$ cat config.mk
export PLATFORM = asap7
export DESIGN_NAME = demux_1bit_reg
export DESIGN_NICKNAME = d
export VERILOG_FILES = /design/src/rtl/demux_1bit_reg.sv
export SDC_FILE = /design/constraint.sdc
export NUM_CORES = 1
export LEC_CHECK = 0
export ABC_AREA = 1
export BUFFER_PORTS_ARGS = -buffer_cell BUFx3_ASAP7_75t_R
export CORE_MARGIN = 1
export CORE_UTILIZATION = 53
export CORNER = WC
export DETAILED_ROUTE_END_ITERATION = 8
export GPL_TIMING_DRIVEN = 0
export HOLD_SLACK_MARGIN = 8.0
export PLACE_DENSITY = 0.8
export SETUP_SLACK_MARGIN = 2.0
export SKIP_CTS_REPAIR_TIMING = 1
export SYNTH_ARGS = -nofsm -noshare
export SYNTH_HDL_FRONTEND = slang
export SYNTH_SLANG_ARGS = --single-unit
$ cat constraint.sdc
# times in ps, capacitances in fF
create_clock -name clk -period 530 [get_ports clk]
set_input_delay 79.5 -clock clk [delete_from_list [all_inputs] [get_ports clk]]
set_output_delay 79.5 -clock clk [all_outputs]
set_load 3 [all_outputs]
$ cat src/rtl/demux_1bit_reg.sv
// Registered 1-to-2 demultiplexer with valid/ready handshakes. Each output
// channel has a one-entry holding register and a delivered-word counter.
module demux_1bit_reg #(
    parameter int unsigned WIDTH     = 32,
    parameter int unsigned CNT_WIDTH = 8
) (
    input  logic                 clk,
    input  logic                 reset,
    input  logic [WIDTH-1:0]     input_data,
    input  logic                 input_valid,
    input  logic                 select,
    output logic                 input_ready,
    output logic [WIDTH-1:0]     output_data0,
    output logic                 output_valid0,
    input  logic                 output_ready0,
    output logic [WIDTH-1:0]     output_data1,
    output logic                 output_valid1,
    input  logic                 output_ready1,
    output logic [CNT_WIDTH-1:0] count0,
    output logic [CNT_WIDTH-1:0] count1
);

    typedef enum logic {
        EMPTY = 1'b0,
        FULL  = 1'b1
    } ch_state_e;

    ch_state_e            state0_q, state0_d;
    ch_state_e            state1_q, state1_d;
    logic [WIDTH-1:0]     data0_q, data0_d;
    logic [WIDTH-1:0]     data1_q, data1_d;
    logic [CNT_WIDTH-1:0] cnt0_q, cnt0_d;
    logic [CNT_WIDTH-1:0] cnt1_q, cnt1_d;

    logic free0, free1;
    logic acc0, acc1;
    logic del0, del1;

    always_ff @(posedge clk or posedge reset) begin
        if (reset) begin
            state0_q <= EMPTY;
            state1_q <= EMPTY;
            data0_q  <= '0;
            data1_q  <= '0;
            cnt0_q   <= '0;
            cnt1_q   <= '0;
        end else begin
            state0_q <= state0_d;
            state1_q <= state1_d;
            data0_q  <= data0_d;
            data1_q  <= data1_d;
            cnt0_q   <= cnt0_d;
            cnt1_q   <= cnt1_d;
        end
    end

    always_comb begin
        // A FULL channel that is draining this cycle can take a new word.
        free0       = (state0_q == EMPTY) | output_ready0;
        free1       = (state1_q == EMPTY) | output_ready1;
        input_ready = select ? free1 : free0;

        acc0 = input_valid & input_ready & ~select;
        acc1 = input_valid & input_ready &  select;
        del0 = (state0_q == FULL) & output_ready0;
        del1 = (state1_q == FULL) & output_ready1;

        state0_d = state0_q;
        state1_d = state1_q;
        data0_d  = data0_q;
        data1_d  = data1_q;
        cnt0_d   = cnt0_q;
        cnt1_d   = cnt1_q;

        if (acc0) begin
            state0_d = FULL;
            data0_d  = input_data;
        end else if (del0) begin
            state0_d = EMPTY;
        end

        if (acc1) begin
            state1_d = FULL;
            data1_d  = input_data;
        end else if (del1) begin
            state1_d = EMPTY;
        end

        if (del0) cnt0_d = cnt0_q + CNT_WIDTH'(1);
        if (del1) cnt1_d = cnt1_q + CNT_WIDTH'(1);
    end

    assign output_data0  = data0_q;
    assign output_data1  = data1_q;
    assign output_valid0 = (state0_q == FULL);
    assign output_valid1 = (state1_q == FULL);
    assign count0        = cnt0_q;
    assign count1        = cnt1_q;

endmodule

Word-level counts from Yosys, hierarchy flattened
Index checks and enable logic that the tools add are counted.
Widths: inputs -> output; s select.
Cells by class
  add/subtract/negate cells: 2
  mux-type cells: 5
  bitwise operators: 10
  reductions and logical operators: 2
Operators with widths (count)
  $add 8x1->8 const B: 2
  $and 1x1->1: 5
  $mux 1: 5
  $reduce_bool 2->1: 2
  $not 1->1: 3
  $or 1x1->1: 2
Word-level totals
  register bits: 82
  input port bits: 38
  output and inout port bits: 83

Depth between registers and ports, before layout
Gate-level depths: netlist of run 1.
  word-level depth: 6
  gate-level depth with buffers: 7

Worst setup path before layout of run 1
No wires, ideal clock.
  path type: register to register
  start point: register state1_q (netlist: output_valid1)
  end point: register data1_q[10] (netlist: output_data1[10])
  data arrival time: 305.2 ps
  data required time: 495.2 ps
  slack: 190.1 ps
  stages on the path, launching flop included: 7
  path buffers: 2
  clock period less this slack: 339.9 ps
  path through: DFFASRHQNx1 -> OAI21x1 -> NOR2x1 -> BUFx3 -> BUFx3 -> NOR2x1 -> AO21x1
On the way
  longest elaborated chain between the ends: 5
Ends and longest elaborated chain
  start, declared: line 29  | ch_state_e state1_q, state1_d;
  start signal, assigned: line 49  | state1_q <= state1_d;
  $not 1->1: line 60  | free1 = (state1_q == EMPTY) | output_ready1;
  $or 1x1->1: line 60
  $mux 1: line 61  | input_ready = select ? free1 : free0;
  $and 1x1->1 (2 in series): line 64  | acc1 = input_valid & input_ready & select;
  end signal, assigned: line 51  | data1_q <= data1_d;
  end, declared: line 31  | logic [WIDTH-1:0] data1_q, data1_d;
Every way passes these cells.
A chain may end at the register's enable or synchronous reset.

Worst setup path in the final report of run 1
  start point: register state0_q (netlist: output_valid0)
  end point: output port input_ready
On the way
  longest elaborated chain between the ends: 3
Ends and longest elaborated chain
  start, declared: line 28  | ch_state_e state0_q, state0_d;
  start signal, assigned: line 48  | state0_q <= state0_d;
  $not 1->1: line 59  | free0 = (state0_q == EMPTY) | output_ready0;
  $or 1x1->1: line 59
  $mux 1: line 61
  end, declared: line 12  | output logic input_ready,
Every way passes these cells.

==> impl_metrics.csv, run 1 <==
group,metric,value,unit
sta,worst_pin_slew,93.3,ps
run,drv_cap,0,
worst_hold_path,hp-class,"input pin to asynchronous set/reset pin",
finish,area_growth,38.7,%
route,vias_per_cell,5.62,
route,wl_per_cell,1.58,um
power,ir_drop,2.55,mV
global_route,grt_usage,9.07,%
floorplan,rows,37,
sta,relSlewSlack,70.8,%
sta,post-route-min-period,414,ps
synthesis,synth_top_area_share,57.6,%
synthesis,synth_top_cell_by_area,"DFFASRHQNx1",
power,powerDensity,6090,nW/um^2
clock_tree,cts_root_buffer,"BUFx2",
route,drc,0,
finish,finish.instance_area,74.8,um^2
synthesis,ys_seq_elements,82,
critical_path,crit_type,"register to primary output",
critical_path,cp.arrival,335,ps
sta,drv_slew,0,
placed_design,place_area,70.8,um^2
clock_tree,insertion_delay,97,ps
route,dr.pass1.iters,2,
outcome,status,"completed",
route,drtIter0Drc,128,
synthesis,synth_cell_type_count,22,
critical_path,end_kind,"primary output",
finish,final_layout_size_suffix_gt1_share,34.7,%
sta,period_share,78.2,%
clock_tree,path_clk_slew,56,ps
synthesis,synth.avg_cell_area,0.147,um^2
placed_design,gp_congestion,0.526,
synthesis,synthCells,366,
synthesis,syn_area,53.9,um^2
synthesis,yosysWarnings,1,
power,leakage,0.724,uW
critical_path,path_max_fanout,5,
global_route,overflow,0,
floorplan,die_height,12.1,um
placed_design,dp_hpwl,820,um
clock_tree,clock-sinks,82,
finish,n_antenna_cell,0,
clock_tree,cts-buffers-inserted,9,
sta,setup_viol,0,
power,power,456,uW
sta,hold_viol,0,
clock_tree,cts_max_path_buffers,2,
floorplan,ios,121,
synthesis,ys_seq_area_share,57.6,%
floorplan,start_util,53.8,%
route,wl,1090,um
clock_tree,cts_tree,"done",
sta,holdWs,17.9,ps
synthesis,synth.top_cells.by_area,"DFFASRHQNx1 (58%), NOR2x1 (13%), AO21x1 (9.6%), INVx1 (7.1%), XOR2x2 (3.0%)",
global_route,grt_pass1_wl,1730,um
clock_tree,cts_htree_levels,3,
floorplan,die-area,146,um^2
global_route,grt_max_degree,31,
critical_path,start_kind,"register",
critical_path,worstPathRequired,451,ps
placed_design,port-buffer-count,120,
sta,finalClockSkew,9.42,ps
sta,fin_tns_setup,0,ps
finish,nets,653,
floorplan,die_w,12.1,um
sta,rsz0062_at_grt,"no",
global_route,grt_pass1_vias,3771,
sta,fmax,2410,MHz
route,num_vias,3898,
floorplan,core,100,um^2
route,ant_nets,0,
[Yosys cell counts]
library cell,instances
XOR2x2,10
DFFASRHQNx1,82
AND2x2,2
INVx3,1
AO21x2,11
BUFx2,4
BUFx4f,1
NOR2x1,78
NAND2x1,6
AND3x1,1
INVx1,88
NAND3x1,4
OA21x2,2
BUFx12f,3
NOR3x1,1
INVx2,1
TIEHIx1,1
OAI21x1,3
NOR2x2,1
BUFx3,6
AOI21x1,1
AO21x1,59
[worst paths after layout]
path	end	slack (ps)	cells past startpoint	from
setup / recovery	input_ready	116	4	output_valid0
hold / removal	output_data1[27]	18	3	reset
setup reg to reg	output_data1[9]	153	6	output_valid1
hold reg to reg	count1[6]	93	1	count1[6]
max in group asynchronous	output_data1[9]	363	5	reset
min in group clk	output_data1[24]	29	3	input_data[24]
[worst max-delay path: stages (launching register included)]
cell,delay (ps)
DFFASRHQNx1,113
INVx3,24
AO21x2,48
NAND2x1,20
BUFx3,34
[sequential cells by signal, summed over array words and instances (netlist names)]
signal and cells:
output_valid0 1, output_valid1 1, output_data0 32, output_data1 32
count0 8, count1 8
[stage by stage]
step	util [%]	setup slack, ps	instances
floorplan	-	71.2	447
global placement	69.9	-49.4	641
detailed placement	70.6	165	643
CTS	72.0	112	658
global route	74.6	101	693
finish	74.6	116	693
[cell usage in the layout, fill, tap and decap left out]
cell type and instances:
AOI21x1 1, NOR3x1 1, OA21x2 2, AND3x1 1
OAI21x1 3, BUFx16f 2, AO21x2 11, TIEHIx1 82
BUFx10 2, XOR2x2 10, AO21x1 59, BUFx12f 3
BUFx8 1, DFFASRHQNx1 82, INVx1 87, BUFx3 126
INVx2 1, NAND3x1 4, INVx4 1, AND2x2 2
BUFx2 50, BUFx4f 1, INVx3 2, NOR2x2 1
NAND2x1 6, NOR2x1 78
[routing by layer]
layer	up-vias	track usage, %	wire length, um
M1	1493	-	-
M2	2067	20.3	399
M3	278	16.9	515
M4	60	4.46	130
M5	0	3.55	48
M6	0	0	0
M7	-	0	0
[logic make-up after synthesis]
family,count (synthesis),synth area share [%]
xor gates and xnor gates,10,2.97
DFF,82,57.6
AOI/OAI and AO/OA,76,12.9
buffers and inverters,104,10.6
other,1,0.0811
and+or+nand+nor,93,15.9
[layout make-up]
cell class | count | area [um^2]
plain buffers | 14 | 1.72
tie cells | 82 | 3.59
clock inverters | 1 | 0.0729
repair buffers | 157 | 13.7
inverters | 90 | 4.02
clock buffers | 14 | 1.39
fillers | 517 | 25.5
well taps | 74 | 2.16
flip-flops and latches | 82 | 31.1
multi-input cells | 179 | 17.1
[power by group]
| group | internal (uW) | switching [uW] | total, uW |
|---|---|---|---|
| clock | 34.2 | 44.5 | 78.7 |
| combinational | 92.6 | 94.6 | 188 |
| sequential | 164 | 25.3 | 189 |
| total | 291 | 164 | 456 |
Power figures use the tool's default switching activity.
==> inputs of run 2 (changes only) <==
Settings changed: ABC_AREA 1 to 0.
Clock period 530 ps to 410 ps, I/O delays scaled along.
==> impl_metrics.csv, run 2 <==
group,metric,value,unit
clock_tree,cts-buffers-inserted,9,
route,wl_m2,395,um
finish,final_layout_size_suffix_gt1_share,47.8,%
sta,fin_tns_setup,0,ps
sta,post-route-min-period,404,ps
power,leakage,0.707,uW
global_route,grt_pass1_vias,3651,
floorplan,die_height,12.0,um
synthesis,yosysWarnings,1,
global_route,grt_max_degree,34,
sta,worst_pin_slew,93.7,ps
run,drv_cap,0,
floorplan,die_w,12.0,um
worst_hold_path,hp-class,"input pin to register",
critical_path,cp.arrival,474,ps
route,num_vias,4095,
finish,area_growth,44.5,%
clock_tree,clock-sinks,82,
clock_tree,insertion_delay,101,ps
global_route,overflow,0,
sta,period_share,98.6,%
synthesis,synthTopCellsByCount,"INVx1 (86), DFFASRHQNx1 (82), NAND2x1 (64), OA21x2 (64), BUFx2 (11)",
placed_design,port-buffer-count,120,
clock_tree,path_clk_slew,66,ps
sta,relSlewSlack,70.7,%
route,dr.pass1.iters,2,
critical_path,crit_buf_inv,2,
sta,rsz0062_at_grt,"yes",
critical_path,path_max_fanout,10,
clock_tree,cts_root_buffer,"BUFx2",
critical_path,critPathMaxStageDelay,111,ps
route,dr.max_layer_used,"M5",
critical_path,start_kind,"register",
critical_path,critical_path.top_delay_family,"simple AND/OR/NAND/NOR gates",
synthesis,ys_seq_elements,82,
synthesis,yosysMostFrequentCell,"INVx1",
critical_path,end_kind,"register",
synthesis,synthFlopType,"DFFASRHQNx1",
sta,drv_slew,0,
route,dr_wl_m4,113,um
finish,nets,678,
sta,finalClockSkew,13.2,ps
synthesis,synthCells,352,
synthesis,synth_top_cell_by_area,"DFFASRHQNx1",
global_route,grt_usage,9.27,%
route,wl_m3,610,um
synthesis,synth.top_cells.by_area,"DFFASRHQNx1 (59%), OA21x2 (12%), NAND2x1 (11%), INVx1 (7.1%), XNOR2x2 (2.7%)",
route,wl,1180,um
floorplan,core,96.6,um^2
clock_tree,cts_max_path_buffers,2,
finish,utilization,79.0,%
critical_path,crit_type,"register to register",
floorplan,die-area,144,um^2
clock_tree,cts_htree_levels,3,
synthesis,syn_area,52.8,um^2
synthesis,synth_cell_type_count,20,
placed_design,dp_hpwl,828,um
global_route,grt_pass1_wl,1740,um
synthesis,ys_seq_area_share,58.8,%
finish,n_antenna_cell,0,
finish,final_common_cell,"BUFx3",
critical_path,worstPathRequired,480,ps
route,vias_per_cell,5.72,
route,drc,0,
route,drtIter0Drc,56,
floorplan,ios,121,
route,wl_per_cell,1.64,um
sta,fmax,2470,MHz
critical_path,crit_chain,"NOR2x1, OR3x1, BUFx2, BUFx3, NAND2x1, OA21x2",
placed_design,gp_congestion,0.534,
sta,setup_viol,0,
synthesis,synth.avg_cell_area,0.150,um^2
clock_tree,cts_tree,"done",
power,ir_drop,4.91,mV
finish,mostFrequentLayoutCells,"BUFx3 (123), BUFx2 (95), INVx1 (84)",
outcome,status,"completed",
critical_path,slowest_stage,"DFFASRHQNx1",
synthesis,synth_top_area_share,58.8,%
floorplan,rows,36,
route,ant_nets,0,
power,powerDensity,7820,nW/um^2
synthesis,synthArstFlopShare,100,%
sta,hold_viol,0,
floorplan,start_util,54.7,%
[run 2: cell count changes in the layout (fill, tap and decap cells not counted), moves of 4 or more]
cell / previous run / this run
NOR2x1: 78 / 1
OA21x2: 2 / 64
NAND2x1: 6 / 64
AO21x1: 59 / 4
BUFx2: 50 / 95
AO21x2: 11 / 0
XOR2x2: 10 / 0
XNOR2x2: 0 / 9
OR3x1: 0 / 5
NAND3x1: 4 / 0
OR5x1: 0 / 4
[run 2: cells by family (layout without fill, tap and decap cells)]
family | Yosys count | count (layout) | synth area share (%)
other | 1 | 82 | 0.0828
and+or+nand+nor | 84 | 84 | 14.2
AOI/OAI and AO/OA | 72 | 72 | 13.9
DFF | 82 | 82 | 58.8
buffers and inverters | 101 | 312 | 9.25
xor gates and xnor gates | 12 | 12 | 3.73
[run 2: worst reg2reg max path, stage delays in order, from the launching register on]
cell	delay (ps)
DFFASRHQNx1	111
NOR2x1	37
OR3x1	51
BUFx2	52
BUFx3	59
NAND2x1	28
OA21x2	35
[run 2: final cells by class]
| cell class | instances | area [um^2] |
|---|---|---|
| flip-flops and latches | 82 | 31.1 |
| fillers | 460 | 20.3 |
| multi-input cells | 168 | 16.8 |
| repair buffers | 196 | 16.5 |
| inverters | 87 | 3.88 |
| tie cells | 82 | 3.59 |
| well taps | 72 | 2.10 |
| plain buffers | 14 | 1.06 |
| clock buffers | 11 | 0.933 |
| clock inverters | 4 | 0.321 |
[run 2: per-layer routing]
layer,global-route usage [%],vias up
M1,-,1540
M2,20.1,2191
M3,18.2,284
M4,2.91,80
M5,4.49,0
M6,0,0
M7,0,-
[run 2: final timing paths]
kind,from,to,slack [ps],cells past startpoint
hold / removal,input_data[10],output_data1[10],15,3
min in group asynchronous,reset,output_data0[28],16,4
max in group asynchronous,reset,output_data1[15],281,5
setup / recovery,output_valid0,output_data0[25],6,6
hold reg to reg,count1[7],count1[7],99,2
setup reg to reg,output_valid0,output_data0[25],6,6
[run 2: per-stage QoR]
step	hold slack (ps)	total power (uW)	cell area, um^2	setup WS (ps)	std cells
6_report	15.2	597	76.3	5.75	716
5_1_grt	8.62	616	76.3	-5.26	716
4_1_cts	-38.8	588	70.9	-19.8	642
3_5_place_dp	82.5	499	69.6	15.1	627
3_3_place_gp	97.1	493	69.0	17.3	625
2_1_floorplan	71.4	411	56.4	46.5	433
[run 2: where the power goes]
group	leakage, uW	total (uW)	internal [uW]	switching, uW
registers	0.218	261	227	33.2
logic	0.471	243	126	117
clock network	0.0186	93.1	31.0	62.1
